<file path="src/rtl/ps2_pkg.sv">
// Shared types and constants for the PS/2 scancode decoder and its event FIFO.
package ps2_pkg;

  localparam int FRAME_W = 11;
  localparam int START_B = 10;
  localparam int D0_B    = 9;
  localparam int PAR_B   = 1;
  localparam int STOP_B  = 0;

  localparam logic [7:0] PS2_EXT = 8'hE0;
  localparam logic [7:0] PS2_BRK = 8'hF0;

  typedef struct packed {
    logic [7:0] code;
    logic       ext;
    logic       rel;
  } key_event_t;

  typedef enum logic [1:0] {
    IDLE,
    EXT,
    BRK,
    EXT_BRK
  } dec_state_t;

  // Data bits arrive LSB first, so d0 sits at the highest data index.
  function automatic logic [7:0] frame_byte(input logic [FRAME_W-1:0] f);
    logic [7:0] b;
    for (int i = 0; i < 8; i++) begin
      b[i] = f[D0_B-i];
    end
    return b;
  endfunction

  function automatic logic frame_ok(input logic [FRAME_W-1:0] f);
    return !f[START_B] && f[STOP_B] && (^f[D0_B:PAR_B]);
  endfunction

endpackage

</file>
<file path="src/rtl/sync_fifo.sv">
// First-word-fall-through synchronous FIFO; depth must be a power of two.
module sync_fifo #(
  parameter int DATA_W = 10,
  parameter int DEPTH  = 4
) (
  input  logic              clk,
  input  logic              rst_n,
  input  logic              wr_en,
  input  logic [DATA_W-1:0] wr_data,
  input  logic              rd_en,
  output logic [DATA_W-1:0] rd_data,
  output logic              full,
  output logic              empty
);

  localparam int AW = $clog2(DEPTH);

  logic [DATA_W-1:0] mem [DEPTH];
  logic [AW:0]       wr_ptr;
  logic [AW:0]       rd_ptr;
  logic              do_wr;
  logic              do_rd;

  assign empty = (wr_ptr == rd_ptr);
  assign full  = (wr_ptr[AW] != rd_ptr[AW]) && (wr_ptr[AW-1:0] == rd_ptr[AW-1:0]);

  // A write into a full FIFO is only accepted when a read frees a slot in the same cycle.
  assign do_rd = rd_en && !empty;
  assign do_wr = wr_en && (!full || do_rd);

  assign rd_data = mem[rd_ptr[AW-1:0]];

  always_ff @(posedge clk or negedge rst_n) begin
    if (!rst_n) begin
      wr_ptr <= '0;
      rd_ptr <= '0;
    end else begin
      if (do_wr) wr_ptr <= wr_ptr + 1'b1;
      if (do_rd) rd_ptr <= rd_ptr + 1'b1;
    end
  end

  always_ff @(posedge clk) begin
    if (do_wr) mem[wr_ptr[AW-1:0]] <= wr_data;
  end

endmodule

</file>
<file path="src/rtl/ps2_scancode_decoder.sv">
// Validates captured PS/2 frames, folds E0/F0 prefixes into key events and
// queues them for a valid/ready consumer.
module ps2_scancode_decoder
  import ps2_pkg::*;
#(
  parameter int FIFO_DEPTH = 4,
  parameter int ERR_W      = 8
) (
  input  logic               clk,
  input  logic               rst_n,
  input  logic [10:0]        frame_i,
  input  logic               frame_valid_i,
  output logic               key_valid_o,
  input  logic               key_ready_i,
  output logic [7:0]         key_code_o,
  output logic               key_ext_o,
  output logic               key_rel_o,
  output logic               frame_err_o,
  output logic               overflow_o,
  output logic [ERR_W-1:0]   err_count_o
);

  function automatic logic [ERR_W-1:0] sat_add(input logic [ERR_W-1:0] a,
                                               input logic [1:0]       b);
    logic [ERR_W:0] s;
    s = {1'b0, a} + {{(ERR_W-1){1'b0}}, b};
    return s[ERR_W] ? {ERR_W{1'b1}} : s[ERR_W-1:0];
  endfunction

  logic       vld_p1;
  logic [7:0] byte_p1;
  logic       ok_p1;

  dec_state_t state;
  key_event_t push_ev;
  key_event_t head;
  logic       push;
  logic       pop;
  logic       is_prefix;
  logic       fifo_full;
  logic       fifo_empty;
  logic       err_now;
  logic       drop_now;
  logic [1:0] err_inc;

  // ---- stage 1: capture byte and frame check ----
  always_ff @(posedge clk or negedge rst_n) begin
    if (!rst_n) vld_p1 <= 1'b0;
    else        vld_p1 <= frame_valid_i;
  end

  always_ff @(posedge clk) begin
    if (frame_valid_i) begin
      byte_p1 <= frame_byte(frame_i);
      ok_p1   <= frame_ok(frame_i);
    end
  end

  // ---- stage 2: prefix folding, FIFO push, error accounting ----
  assign is_prefix = (byte_p1 == PS2_EXT) || (byte_p1 == PS2_BRK);
  assign err_now   = vld_p1 && !ok_p1;

  always_comb begin
    push         = 1'b0;
    push_ev      = '0;
    push_ev.code = byte_p1;
    if (vld_p1 && ok_p1 && !is_prefix) begin
      push        = 1'b1;
      push_ev.ext = (state == EXT) || (state == EXT_BRK);
      push_ev.rel = (state == BRK) || (state == EXT_BRK);
    end
  end

  assign pop      = !fifo_empty && key_ready_i;
  assign drop_now = push && fifo_full && !pop;
  assign err_inc  = {1'b0, err_now} + {1'b0, drop_now};

  always_ff @(posedge clk or negedge rst_n) begin
    if (!rst_n) begin
      state       <= IDLE;
      frame_err_o <= 1'b0;
      overflow_o  <= 1'b0;
      err_count_o <= '0;
    end else begin
      frame_err_o <= err_now;
      overflow_o  <= drop_now;
      err_count_o <= sat_add(err_count_o, err_inc);
      if (err_now) begin
        state <= IDLE;
      end else if (vld_p1) begin
        case (state)
          IDLE: begin
            if (byte_p1 == PS2_EXT)      state <= EXT;
            else if (byte_p1 == PS2_BRK) state <= BRK;
          end
          EXT: begin
            if (byte_p1 == PS2_BRK)      state <= EXT_BRK;
            else if (byte_p1 != PS2_EXT) state <= IDLE;
          end
          BRK: begin
            if (byte_p1 == PS2_EXT)      state <= EXT_BRK;
            else if (byte_p1 != PS2_BRK) state <= IDLE;
          end
          EXT_BRK: begin
            if (!is_prefix) state <= IDLE;
          end
          default: state <= IDLE;
        endcase
      end
    end
  end

  sync_fifo #(
    .DATA_W ($bits(key_event_t)),
    .DEPTH  (FIFO_DEPTH)
  ) u_event_fifo (
    .clk     (clk),
    .rst_n   (rst_n),
    .wr_en   (push),
    .wr_data (push_ev),
    .rd_en   (pop),
    .rd_data (head),
    .full    (fifo_full),
    .empty   (fifo_empty)
  );

  // Head fields read as zero whenever nothing is queued.
  assign key_valid_o = !fifo_empty;
  assign key_code_o  = fifo_empty ? 8'h00 : head.code;
  assign key_ext_o   = fifo_empty ? 1'b0  : head.ext;
  assign key_rel_o   = fifo_empty ? 1'b0  : head.rel;

endmodule

</file>
<file path="config.mk">
export PLATFORM = asap7
export DESIGN_NAME = ps2_scancode_decoder
export DESIGN_NICKNAME = d
export VERILOG_FILES = /design/src/rtl/ps2_pkg.sv /design/src/rtl/sync_fifo.sv /design/src/rtl/ps2_scancode_decoder.sv
export SDC_FILE = /design/constraint.sdc
export NUM_CORES = 1
export LEC_CHECK = 0
export BUFFER_PORTS_ARGS = -buffer_cell BUFx2_ASAP7_75t_R
export CAP_MARGIN = 5
export CORE_MARGIN = 0.5
export CORE_UTILIZATION = 60
export CORNER = BC
export CTS_CLUSTER_DIAMETER = 25
export DETAILED_ROUTE_END_ITERATION = 7
export HOLD_SLACK_MARGIN = 3.0
export PLACE_DENSITY = 0.82
export SETUP_SLACK_MARGIN = 5.0
export SLEW_MARGIN = 25
export SYNTH_ARGS = -nofsm -noshare
export SYNTH_HDL_FRONTEND = slang
export SYNTH_SLANG_ARGS = --single-unit
</file>
<file path="constraint.sdc">
# times in ps, capacitances in fF
create_clock -name clk -period 560 [get_ports clk]
set_input_delay 28 -clock clk [delete_from_list [all_inputs] [get_ports clk]]
set_output_delay 28 -clock clk [all_outputs]
set_load 10 [all_outputs]
</file>
==> flow_summary.rst, run 1 <==
.. list-table::
   :header-rows: 1

   * - Metric
     - Value
   * - Status
     - finished, final reports clean
   * - Buffer type at the clock tree root
     - BUFx2_ASAP7_75t_R
   * - FF-to-FF path depth
     - 10
   * - Global-route wire length before repair
     - ~1200 um
   * - Critical path's top delay family
     - simple AND/OR/NAND/NOR gates
   * - Worst Hold Endpoint
     - vld_p1
   * - Clock Latency Late Sink
     - roughly 47 ps
   * - Overall power of the completed layout
     - approximately 1000 uW
   * - Detailed placement HPWL
     - 522 um
   * - Cells along the critical path
     - XOR2x2 > OR4x1 > NOR2x1 > INVx1 > FAx1 > INVx1 > OR4x1 > INVx1 > AND3x1 > OR2x2
   * - Final RePlAce weighted congestion
     - 0.521
   * - Maximum count of clock buffers along a single path
     - 2
   * - Synthesis Warnings
     - 1
   * - Worst Slack Setup Final
     - between 200 and 250 ps
   * - Critical Path Start
     - u_event_fifo.rd_ptr[0]
   * - Number of antenna repair diodes
     - 0
   * - Max-cap check violation count
     - 0
   * - Pwr dens
     - between 15000 and 20000 mW/mm^2
   * - Clk network pwr share
     - 0.130
   * - Highest ir drop seen on vdd
     - 0.00502 V
   * - Slew margin rel.
     - 0.704
   * - Die H
     - 9.92 um
   * - Primary flip-flop cell chosen by synthesis mapping
     - DFFHQNx1_ASAP7_75t_R
   * - Post-route clock period utilization
     - 0.579
   * - Growth of design area from synthesis to finish
     - 12.4%
   * - Setup repair after global routing missed its margin
     - false
   * - TritonCTS clock tree
     - built
   * - Worst path max stage delay
     - 68 ps
   * - Biggest fanout along the worst timing path
     - 12
   * - Number of buffer cells added on primary ports
     - 35
   * - Total of fill cells in the finished design
     - 413
   * - Number of ports placed on the die boundary
     - 36
   * - Post-CTS setup buffer count
     - 0
   * - Starting density of the core
     - 0.624
   * - Cells on Worst Hold Path
     - 2
   * - Largest net degree at the start of global routing
     - 43
   * - M2 routed wirelength after detailed routing
     - ~300 um
   * - Post-route ant nets
     - 0
   * - Share of the synthesized area in the top cell type
     - 0.299
   * - Mapped Area
     - 47.7 um^2
   * - Clock transition time at the flip-flop clock pins of the worst setup and hold paths
     - around 27 ps
   * - Post-synthesis instance total
     - 347
   * - Core ar.
     - approximately 77 um^2
   * - Required time at the worst-slack endpoint
     - between 500 and 600 ps
   * - Start of the worst register-to-register path
     - u_event_fifo.rd_ptr[0]
   * - Area taken by flip-flops and latches
     - 21.5 um^2
   * - Violation count after the first detailed-route iteration
     - 56
   * - Share of post-route cells with drive strength above 1
     - 0.410
   * - Hold violation total from the final report
     - 0
   * - Synth Area per Inst
     - between 0.1 and 0.15 um^2
   * - Switching power as a share of total power
     - 0.422
   * - Top achievable clock speed
     - 3080 MHz
   * - Net Switching
     - 434 uW
   * - Count of different cell masters after synthesis
     - 32
   * - Class of the worst hold path
     - in2reg
   * - Detail-routed net length per standard cell
     - 1.54 um
   * - Leak Pwr
     - 0.0309 uW
   * - Startpoint type of the worst setup path
     - flip-flop
   * - Area of the multi-input gates
     - 22.3 um^2
   * - Sequential power share
     - 0.358
   * - Biggest area contributors in the synthesized netlist
     - DFFHQNx1_ASAP7_75t_R, DFFASRHQNx1_ASAP7_75t_R, NAND2x1_ASAP7_75t_R
   * - Vias/cell
     - 6.30
   * - Most area-hungry cell type in the Yosys netlist
     - DFFHQNx1_ASAP7_75t_R
   * - Fin. max-slew vios
     - 0
   * - Top cells by instance count after synthesis
     - DFFHQNx1_ASAP7_75t_R, NAND2x1_ASAP7_75t_R, INVx1_ASAP7_75t_R
   * - Detail Route M3 WL
     - 358 um
   * - Fraction of registers with async set/reset
     - 0.279
   * - H-tree depth
     - 3
   * - Number of buffers added by the clock tree synthesis step
     - 9
   * - Die Area
     - around 98 um^2
   * - Number of standard cells in the layout, taps in and fillers out
     - around 470
   * - Total via count in the routed design
     - 2966
   * - Total global routing overflow
     - 0
   * - Setup slack after placement
     - about 240 ps
   * - Startpoint of the lowest-slack hold path
     - frame_valid_i
   * - Top-count cell post-synth
     - DFFHQNx1_ASAP7_75t_R
   * - Final Net Count
     - 418
   * - Routed length on M4
     - between 50 and 60 um
   * - Count of buffer and inverter cells on the critical path
     - 3
   * - DRC
     - 0
   * - Number of flip-flops and latches in the synthesized netlist
     - 68
   * - Fraction of power consumed by combinational cells
     - 0.512
   * - Worst path most repeated cell
     - INVx1_ASAP7_75t_R
   * - 1st-pass router iterations
     - 4
   * - Row count
     - 32
   * - Sinks on the clock net
     - 68
   * - Reg2Reg Capture Point
     - err_count_o[1]
   * - Power Internal
     - 594 uW
   * - Setup slack on the worst flop-to-flop path
     - 236 ps
   * - Data arrival time of the critical path
     - about 360 ps
   * - Overall die width
     - 9.92 um
   * - Proportion of synthesized chip area in sequential cells
     - 0.450
   * - Worst slew pin tran
     - ~95 ps
   * - Total instance count after detailed placement
     - between 400 and 500
   * - Final critical path time including I/O delays and setup
     - 324 ps
   * - Startpoint-to-endpoint class of the critical path
     - reg2reg
   * - Clock Skew
     - 3.80 ps
   * - Endpoint class of the critical path
     - flip-flop
   * - Total track usage
     - 0.0956
   * - Final wirelength
     - between 700 and 800 um
   * - Library cell contributing the largest single delay on the critical path
     - DFFASRHQNx1_ASAP7_75t_R
   * - Count of final setup violators
     - 0
   * - Sum of negative setup slack
     - 0 ps
   * - Vias in the first global route
     - roughly 2700
## stage by stage
stage               area [um^2]  utilization  hold slack (ps)
floorplan                  48.5            -             11.1
global placement           51.0        0.667             36.2
detailed placement         51.0        0.667             37.0
CTS                        53.6        0.701             4.99
global route               53.6        0.701             3.88
finish                     53.6        0.701             5.65
## state kept, by name, summed over array words and instances, names as in the netlist
signal / cells
u_event_fifo.rd_ptr: 3
u_event_fifo.mem: 40
state: 2
err_count_o: 8
ok_p1: 1
u_event_fifo.wr_ptr: 3
vld_p1: 1
byte_p1: 8
frame_err_o: 1
overflow_o: 1
## layout by cell type, fill, tap and decap left out, types with 2 or more instances in the layout
cell / instances
INVx1_ASAP7_75t_R: 43
AO21x1_ASAP7_75t_R: 15
NAND2x1_ASAP7_75t_R: 45
OR4x1_ASAP7_75t_R: 2
OR2x2_ASAP7_75t_R: 4
OAI21x1_ASAP7_75t_R: 2
AOI21x1_ASAP7_75t_R: 21
AND3x1_ASAP7_75t_R: 3
TIEHIx1_ASAP7_75t_R: 19
NOR2x1_ASAP7_75t_R: 10
INVx3_ASAP7_75t_R: 4
DFFASRHQNx1_ASAP7_75t_R: 19
XNOR2x2_ASAP7_75t_R: 13
OA211x2_ASAP7_75t_R: 20
AND4x2_ASAP7_75t_R: 4
XOR2x2_ASAP7_75t_R: 2
BUFx2_ASAP7_75t_R: 56
OR3x1_ASAP7_75t_R: 5
OA21x2_ASAP7_75t_R: 32
AND2x2_ASAP7_75t_R: 26
DFFHQNx1_ASAP7_75t_R: 49
## worst max path at each step
| stage | endpoint | depth (start not counted) |
|---|---|---|
| after CTS | err_count_o[1] | 10 |
| after global routing | err_count_o[1] | 10 |
| after global placement | err_count_o[1] | 10 |
| final | err_count_o[1] | 10 |
| after floorplan | err_count_o[1] | 11 |
| after detailed placement | err_count_o[1] | 10 |
## layer usage
metal,global-route usage,vias to the layer above,share of wire
M1,-,1202,-
M2,0.222,1594,0.40
M3,0.190,145,0.49
M4,0.0232,25,0.075
M5,0.0331,0,0.025
M6,0,0,0
M7,0,-,0
## cell type report
type                            instances  share of cell area
Tie cell                               19              0.0155
Tap cell                               64              0.0348
Timing Repair Buffer                   48              0.0655
Clock inverter                          5             0.00734
Inverter                               43              0.0351
Sequential cell                        68               0.401
Clock buffer                           11              0.0247
Multi-Input combinational cell        213               0.416
## power groups by stage
stage               Sequential (uW)  Combinational [uW]  Clock (uW)
global route                    374                 544         139
global placement                375                 522           0
finish                          368                 526         133
CTS                             369                 529         134
floorplan                       364                 472           0
detailed placement              376                 527           0
## cells by family after synthesis
family | count (synthesis) | synth area share
AND/OR/NAND/NOR | 103 | 0.196
flip-flops | 68 | 0.450
AO/OA/AOI/OAI | 92 | 0.210
other | 1 | 0.000917
adder cells (fa/ha/maj) | 1 | 0.00428
buffers and inverters | 65 | 0.0807
XOR/XNOR | 17 | 0.0577
## repair_timing
| item | 4_1_cts | 5_1_grt |
|---|---|---|
| gates resized for setup | 0 | 0 |
| hold buffers | 12 | 0 |
| endpoints found under the hold margin | 29 | 0 |
(Power assumes the default switching activity.)
==> run 2, diff against run 1 <==
CORE_UTILIZATION = 59   (was 60)
PLACE_DENSITY = 0.81   (was 0.82)
clock period = 330 ps   (was 560 ps; I/O delays follow)
==> flow_summary.rst, run 2 (synthesized netlist as in run 1, its figures left out) <==
.. list-table::
   :header-rows: 1

   * - Metric
     - Value
   * - Worst hold slack after final layout
     - 4.39 ps (-1.27 ps)
   * - Leak Pwr
     - 0.0316 uW (+2.3%)
   * - Post-route cell area
     - 54.8 um^2 (+2.2%)
   * - Number of buffer cells added on primary ports
     - 35 (unchanged)
   * - Class of the worst hold path
     - in2reg
   * - Row count
     - 33 (+3.1%)
   * - Biggest fanout along the worst timing path
     - 6 (-6)
   * - Detail-routed net length per standard cell
     - 1.57 um (+1.9%)
   * - Number of flip-flops under the largest register name
     - 40 (unchanged)
   * - Max-cap check violation count
     - 0 (unchanged)
   * - Final critical path time including I/O delays and setup
     - 299 ps (-25.4 ps)
   * - Violation count after the first detailed-route iteration
     - 77 (+38%)
   * - Die Area
     - 99.9 um^2 (+1.5%)
   * - Data arrival time of the critical path
     - 331 ps (-27 ps)
   * - Worst slew pin tran
     - 107 ps (+12.2 ps)
   * - Overall die width
     - 9.99 um (+0.76%)
   * - Number of buffers added by the clock tree synthesis step
     - 9 (unchanged)
   * - Startpoint type of the worst setup path
     - flip-flop
   * - Final RePlAce weighted congestion
     - 0.524 (+0.54%)
   * - Uppermost signal routing layer after detailed routing
     - M5
   * - Final wirelength
     - 766 um (+5.8%)
   * - FF-to-FF path depth
     - 10 (unchanged)
   * - Top achievable clock speed
     - 3350 MHz (+8.5%)
   * - Largest net degree at the start of global routing
     - 43 (unchanged)
   * - Total of fill cells in the finished design
     - 433 (+4.8%)
   * - Commonest cells after routing, fill and taps aside
     - BUFx2_ASAP7_75t_R, DFFHQNx1_ASAP7_75t_R, NAND2x1_ASAP7_75t_R, INVx1_ASAP7_75t_R, OA21x2_ASAP7_75t_R
   * - Status
     - finished, final reports clean
   * - Total via count in the routed design
     - 2989 (+0.78%)
   * - Buffer type at the clock tree root
     - BUFx2_ASAP7_75t_R
   * - Sum of negative setup slack
     - 0 ps (unchanged)
   * - Starting density of the core
     - 0.601 (-0.0226)
   * - Total global routing overflow
     - 0 (unchanged)
   * - Detailed placement HPWL
     - 542 um (+3.7%)
   * - Highest ir drop seen on vdd
     - 0.0108 V (+110%)
   * - Pwr dens
     - 31800 mW/mm^2 (+66%)
   * - H-tree depth
     - 3 (unchanged)
   * - Vias in the first global route
     - 2977 (+10%)
   * - Routed length on M4
     - 59 um (+9.3%)
   * - Clock Latency Late Sink
     - 45 ps (about the same)
   * - Startpoint-to-endpoint class of the critical path
     - reg2reg
   * - Number of ports placed on the die boundary
     - 36 (unchanged)
   * - Most common cell after layout, fill and taps aside
     - BUFx2_ASAP7_75t_R
   * - Vias/cell
     - 6.11 (-2.9%)
   * - Maximum count of clock buffers along a single path
     - 2 (unchanged)
   * - Sinks on the clock net
     - 68 (unchanged)
   * - Clock transition time at the flip-flop clock pins of the worst setup and hold paths
     - 24 ps (-3 ps)
   * - Cells on Worst Hold Path
     - 4 (+2)
   * - Endpoint class of the critical path
     - flip-flop
   * - Post-route ant nets
     - 0 (unchanged)
   * - Number of antenna repair diodes
     - 0 (unchanged)
   * - Worst Slack Setup Final
     - 31.2 ps (-205 ps)
   * - Detail Route M3 WL
     - 395 um (+10%)
   * - Final Net Count
     - 434 (+3.8%)
   * - Core ar.
     - 79.4 um^2 (+3.8%)
   * - Die H
     - 9.99 um (+0.76%)
   * - Hold violation total from the final report
     - 0 (unchanged)
   * - DRC
     - 0 (unchanged)
   * - Fin. max-slew vios
     - 0 (unchanged)
   * - Post-route clock period utilization
     - 0.905 (+0.326)
   * - Required time at the worst-slack endpoint
     - 363 ps (-232 ps)
   * - M2 routed wirelength after detailed routing
     - 292 um (unchanged)
   * - Number of gates resized after CTS
     - 0 (unchanged)
   * - Total track usage
     - 0.100 (+0.00468)
   * - TritonCTS clock tree
     - built
   * - Global-route wire length before repair
     - 1280 um (+6.8%)
   * - Growth of design area from synthesis to finish
     - 14.9%
   * - Post-DP Area
     - 51.4 um^2 (+0.63%)
   * - Slew margin rel.
     - 0.666 (-0.0380)
   * - Setup slack after placement
     - 35.3 ps (-205 ps)
   * - Setup repair after global routing missed its margin
     - false
   * - Clock Skew
     - 4.12 ps (+0.324 ps)
   * - 1st-pass router iterations
     - 3 (-1)
   * - Share of post-route cells with drive strength above 1
     - 0.433 (+0.0223)
   * - Count of final setup violators
     - 0 (unchanged)
   * - Setup slack on the worst flop-to-flop path
     - 31 ps (-205 ps)
[run 2: cell types whose count changed in the layout (fill, tap and decap cells not counted), sizes merged]
cell	previous run	this run
BUF	59	80
INV	48	43
[run 2: power breakdown]
group / leakage [uW] / switching, uW / internal (uW) / total [uW]
combinational: 0.0209 / 523 / 391 / 913
sequential: 0.00956 / 101 / 518 / 620
clock: 0.00122 / 105 / 108 / 213
total: 0.0316 / 729 / 1020 / 1750
[run 2: path summary, 6_finish.rpt]
path,startpoint,endpoint
min,key_ready_i,overflow_o
max,u_event_fifo.wr_ptr[1],err_count_o[1]
min in group asynchronous,rst_n,err_count_o[4]
max in group asynchronous,rst_n,u_event_fifo.wr_ptr[1]
max reg2reg,u_event_fifo.wr_ptr[1],err_count_o[1]
min reg2reg,u_event_fifo.mem[1][9],u_event_fifo.mem[1][9]
[run 2: timing repair]
| action | 4_1_cts | 5_1_grt |
|---|---|---|
| setup buffers | 0 | 0 |
| endpoints found under the hold margin | 31 | 0 |
| hold buffers | 25 | 0 |
[run 2: final cells by class]
class,instances,area [um^2],area share
Timing Repair Buffer,64,4.72,0.0862
Inverter,43,1.88,0.0343
Tap cell,66,1.92,0.0351
Multi-Input combinational cell,213,22.3,0.407
Sequential cell,68,21.5,0.392
Clock buffer,16,1.63,0.0298
Tie cell,19,0.831,0.0152
[run 2: per-layer routing]
| metal | vias up | track usage |
|---|---|---|
| M1 | 1233 | - |
| M2 | 1594 | 0.218 |
| M3 | 135 | 0.215 |
| M4 | 27 | 0.0218 |
| M5 | 0 | 0.0304 |
| M6 | 0 | 0 |
| M7 | - | 0 |
[run 2: metrics by stage]
stage               instances  power [uW]   util
CTS                       489        1750  0.691
global route              489        1790  0.691
floorplan                 365        1420      -
global placement          448        1530  0.647
finish                    489        1750  0.691
detailed placement        448        1540  0.647
[run 2: critical path: stages (launching register included)]
cell,delay (ps)
DFFASRHQNx1_ASAP7_75t_R,62
XOR2x1_ASAP7_75t_R,27
OR4x1_ASAP7_75t_R,33
NOR2x1_ASAP7_75t_R,12
INVx1_ASAP7_75t_R,10
FAx1_ASAP7_75t_R,28
INVx1_ASAP7_75t_R,17
OR4x1_ASAP7_75t_R,33
INVx1_ASAP7_75t_R,13
AND3x1_ASAP7_75t_R,29
OR2x2_ASAP7_75t_R,20
==> run 3, diff against run 2 <==
SYNTH_HIERARCHICAL = 1   (was unset)
SYNTH_MINIMUM_KEEP_SIZE = 0   (was unset)
==> flow_summary.rst, run 3 <==
.. list-table::
   :header-rows: 1

   * - Metric
     - Value
   * - Sinks on the clock net
     - 68 (unchanged)
   * - Growth of design area from synthesis to finish
     - 13.8%
   * - Highest ir drop seen on vdd
     - 0.00932 V (-14%)
   * - Count of final setup violators
     - 0 (unchanged)
   * - Cells along the critical path
     - XOR2x2 > OR3x1 > INVx1 > INVx1 > AND2x4 > NOR3x1 > INVx2 > FAx1 > INVx2 > OR4x2 > OR3x2 > NOR3x2 > OR2x2
   * - 1st-pass router iterations
     - 4 (+1)
   * - Required time at the worst-slack endpoint
     - 364 ps (about the same)
   * - Biggest fanout along the worst timing path
     - 6 (unchanged)
   * - Clock Skew
     - 3.90 ps (-0.222 ps)
   * - Total global routing overflow
     - 0 (unchanged)
   * - Post-synthesis instance total
     - 394 (+14%)
   * - Most area-hungry cell type in the Yosys netlist
     - DFFHQNx1_ASAP7_75t_R
   * - Largest net degree at the start of global routing
     - 43 (unchanged)
   * - Fraction of registers with async set/reset
     - 0.279 (unchanged)
   * - Biggest area contributors in the synthesized netlist
     - DFFHQNx1_ASAP7_75t_R, DFFASRHQNx1_ASAP7_75t_R, AO21x2_ASAP7_75t_R
   * - Post-route core utilization
     - 0.683 (-0.00732)
   * - Overall power of the completed layout
     - 1700 uW (-2.7%)
   * - Global-route wire length before repair
     - 1400 um (+9.7%)
   * - Net Switching
     - 706 uW (-3.1%)
   * - Primary flip-flop cell chosen by synthesis mapping
     - DFFHQNx1_ASAP7_75t_R
   * - Die Area
     - 105 um^2 (+5.4%)
   * - Detail Route M3 WL
     - 405 um (+2.5%)
   * - Switching power as a share of total power
     - 0.416 (-0.00159)
   * - Number of antenna repair diodes
     - 0 (unchanged)
   * - Worst slew pin tran
     - 106 ps (-0.402 ps)
   * - Total of fill cells in the finished design
     - 432 (-0.23%)
   * - Number of flip-flops under the largest register name
     - 40 (unchanged)
   * - Violation count after the first detailed-route iteration
     - 58 (-25%)
   * - Top-count cell post-synth
     - INVx1_ASAP7_75t_R
   * - Power Internal
     - 992 uW (-2.5%)
   * - Most common cell after layout, fill and taps aside
     - INVx1_ASAP7_75t_R
   * - Setup repair after global routing missed its margin
     - false
   * - Row count
     - 34 (+3.0%)
   * - Critical path's top delay family
     - simple AND/OR/NAND/NOR gates
   * - H-tree depth
     - 3 (unchanged)
   * - Routed length on M4
     - 75 um (+27%)
   * - Leak Pwr
     - 0.0350 uW (+11%)
   * - Max-cap check violation count
     - 0 (unchanged)
   * - Slew margin rel.
     - 0.667 (+0.00126)
   * - Startpoint type of the worst setup path
     - flip-flop
   * - Hold violation total from the final report
     - 0 (unchanged)
   * - Top achievable clock speed
     - 3150 MHz (-6.0%)
   * - Pwr dens
     - 29500 mW/mm^2 (-7.4%)
   * - Final critical path time including I/O delays and setup
     - 318 ps (+19.1 ps)
   * - Total track usage
     - 0.108 (+0.00758)
   * - Final RePlAce weighted congestion
     - 0.564 (+7.6%)
   * - Synthesis Warnings
     - 33 (+32)
   * - Clock Latency Late Sink
     - 46 ps (about the same)
   * - Sum of negative setup slack
     - 0 ps (unchanged)
   * - Library cell contributing the largest single delay on the critical path
     - DFFASRHQNx1_ASAP7_75t_R
   * - Endpoint class of the critical path
     - flip-flop
   * - Count of buffer and inverter cells on the critical path
     - 4 (+1)
   * - Startpoint-to-endpoint class of the critical path
     - reg2reg
   * - TritonCTS clock tree
     - built
   * - Post-route ant nets
     - 0 (unchanged)
   * - Share of the synthesized area in the top cell type
     - 0.283 (-0.0169)
   * - Buffer type at the clock tree root
     - BUFx2_ASAP7_75t_R
   * - Number of buffer cells added on primary ports
     - 35 (unchanged)
   * - Post-route clock period utilization
     - 0.963 (+0.0578)
   * - Worst path max stage delay
     - 51 ps (-11 ps)
   * - Share of post-route cells with drive strength above 1
     - 0.403 (-0.0297)
   * - Worst hold slack after final layout
     - 6.61 ps (+2.22 ps)
   * - Maximum count of clock buffers along a single path
     - 2 (unchanged)
   * - Commonest cells after routing, fill and taps aside
     - INVx1_ASAP7_75t_R, BUFx2_ASAP7_75t_R, DFFHQNx1_ASAP7_75t_R, AND3x1_ASAP7_75t_R, AO21x2_ASAP7_75t_R
   * - Fraction of power consumed by combinational cells
     - 0.560 (+0.037)
   * - Die H
     - 10.3 um (+2.7%)
   * - Final Net Count
     - 485 (+12%)
   * - Fin. max-slew vios
     - 0 (unchanged)
   * - Number of buffers added by the clock tree synthesis step
     - 9 (unchanged)
   * - Top cells by instance count after synthesis
     - INVx1_ASAP7_75t_R, DFFHQNx1_ASAP7_75t_R, AND3x1_ASAP7_75t_R
   * - Class of the worst hold path
     - in2async
   * - DRC
     - 0 (unchanged)
   * - Total via count in the routed design
     - 3391 (+13%)
   * - Detailed placement HPWL
     - 576 um (+6.4%)
   * - Clock transition time at the flip-flop clock pins of the worst setup and hold paths
     - 25 ps (about the same)
   * - Starting density of the core
     - 0.600 (-0.000923)
   * - Number of flip-flops and latches in the synthesized netlist
     - 68 (unchanged)
   * - Count of different cell masters after synthesis
     - 33 (+3.1%)
   * - Sequential power share
     - 0.322 (-0.033)
   * - Status
     - finished, final reports clean
   * - Mapped Area
     - 50.6 um^2 (+6.0%)
   * - Final wirelength
     - 853 um (+11%)
   * - Clk network pwr share
     - 0.117 (-0.005)
   * - Vias in the first global route
     - 3044 (+2.3%)
   * - M2 routed wirelength after detailed routing
     - 351 um (+20%)
   * - Overall die width
     - 10.3 um (+2.7%)
   * - Core ar.
     - 84.3 um^2 (+6.2%)
   * - Vias/cell
     - 6.26 (+2.4%)
   * - Number of ports placed on the die boundary
     - 36 (unchanged)
   * - Data arrival time of the critical path
     - 352 ps (+20 ps)
   * - Synth Area per Inst
     - 0.128 um^2 (-6.7%)
   * - Detail-routed net length per standard cell
     - 1.57 um (+0.47%)
   * - Proportion of synthesized chip area in sequential cells
     - 0.425 (-0.0254)
run 3: changes by cell type after synthesis, sizes merged, moves of 10 or more:
| cell | change |
|---|---|
| AND3 | +32 |
| AO21 | +47 |
| AOI21 | -19 |
| INV | +31 |
| NAND2 | -28 |
| OA21 | -18 |
| OA211 | -10 |
| OR3 | +10 |
run 3: cell type report:
cell class | count | area, um^2 | area share
Multi-Input combinational cell | 229 | 23.4 | 0.406
Timing Repair Buffer | 68 | 5.13 | 0.0891
Inverter | 74 | 3.27 | 0.0567
Sequential cell | 68 | 21.5 | 0.373
Clock inverter | 3 | 0.219 | 0.00380
Clock buffer | 13 | 1.25 | 0.0218
Tie cell | 19 | 0.831 | 0.0144
Tap cell | 68 | 1.98 | 0.0344
run 3: kinds of logic after synthesis:
logic type                 after synthesis  share of synthesized area
xor gates and xnor gates                19                     0.0614
other                                    2                    0.00173
DFF                                     68                      0.425
and+or+nand+nor                        118                      0.216
AOI/OAI and AO/OA                       91                      0.180
buffers and inverters                   95                      0.112
adders and majority gates                1                    0.00404
run 3: final timing paths:
check                                 endpoint  slack [ps]  depth (start not counted)                    from
worst max-delay path            err_count_o[0]          12                         13  u_event_fifo/rd_ptr[2]
worst min-delay path            err_count_o[3]           7                          4                   rst_n
worst max register to register  err_count_o[0]          12                         13  u_event_fifo/rd_ptr[2]
worst min register to register      byte_p1[5]          44                          2              byte_p1[5]
max in group asynchronous       err_count_o[4]         304                          4                   rst_n
min in group clk                    byte_p1[0]           7                          4              frame_i[9]
run 3: repair_timing:
item                                   CTS  global route
setup endpoints to repair                3             8
setup buffers                            1             5
endpoints found under the hold margin   31             0
hold buffers                            21             0
pin swaps                                0             5
gates resized for setup                  0             1
run 3: layer usage:
metal / GRT usage / share of wire
M6: 0 / 0
M4: 0.0291 / 0.088
M2: 0.268 / 0.41
M5: 0.0335 / 0.023
M7: 0 / 0
M3: 0.200 / 0.47
run 3: power by group through the flow:
stage               registers [uW]  logic [uW]  clock network (uW)
floorplan                      556         858                   0
global placement               561         914                   0
detailed placement             563         921                   0
CTS                            549         934                 200
global route                   553         985                 209
finish                         547         952                 199
run 3: worst min-delay path: cells and delay by family:
kind | cells | cell delay [ps]
buf+inv | 4 | 64
run 3: stage by stage:
| stage | instances | cell area [um^2] | worst slack [ps] |
|---|---|---|---|
| after floorplan | 411 | 51.3 | 15.7 |
| after global routing | 542 | 57.6 | 3.05 |
| after CTS | 537 | 57.1 | 5.07 |
| after global placement | 499 | 54.0 | 12.0 |
| final | 542 | 57.6 | 12.2 |
| after detailed placement | 499 | 54.0 | 7.23 |
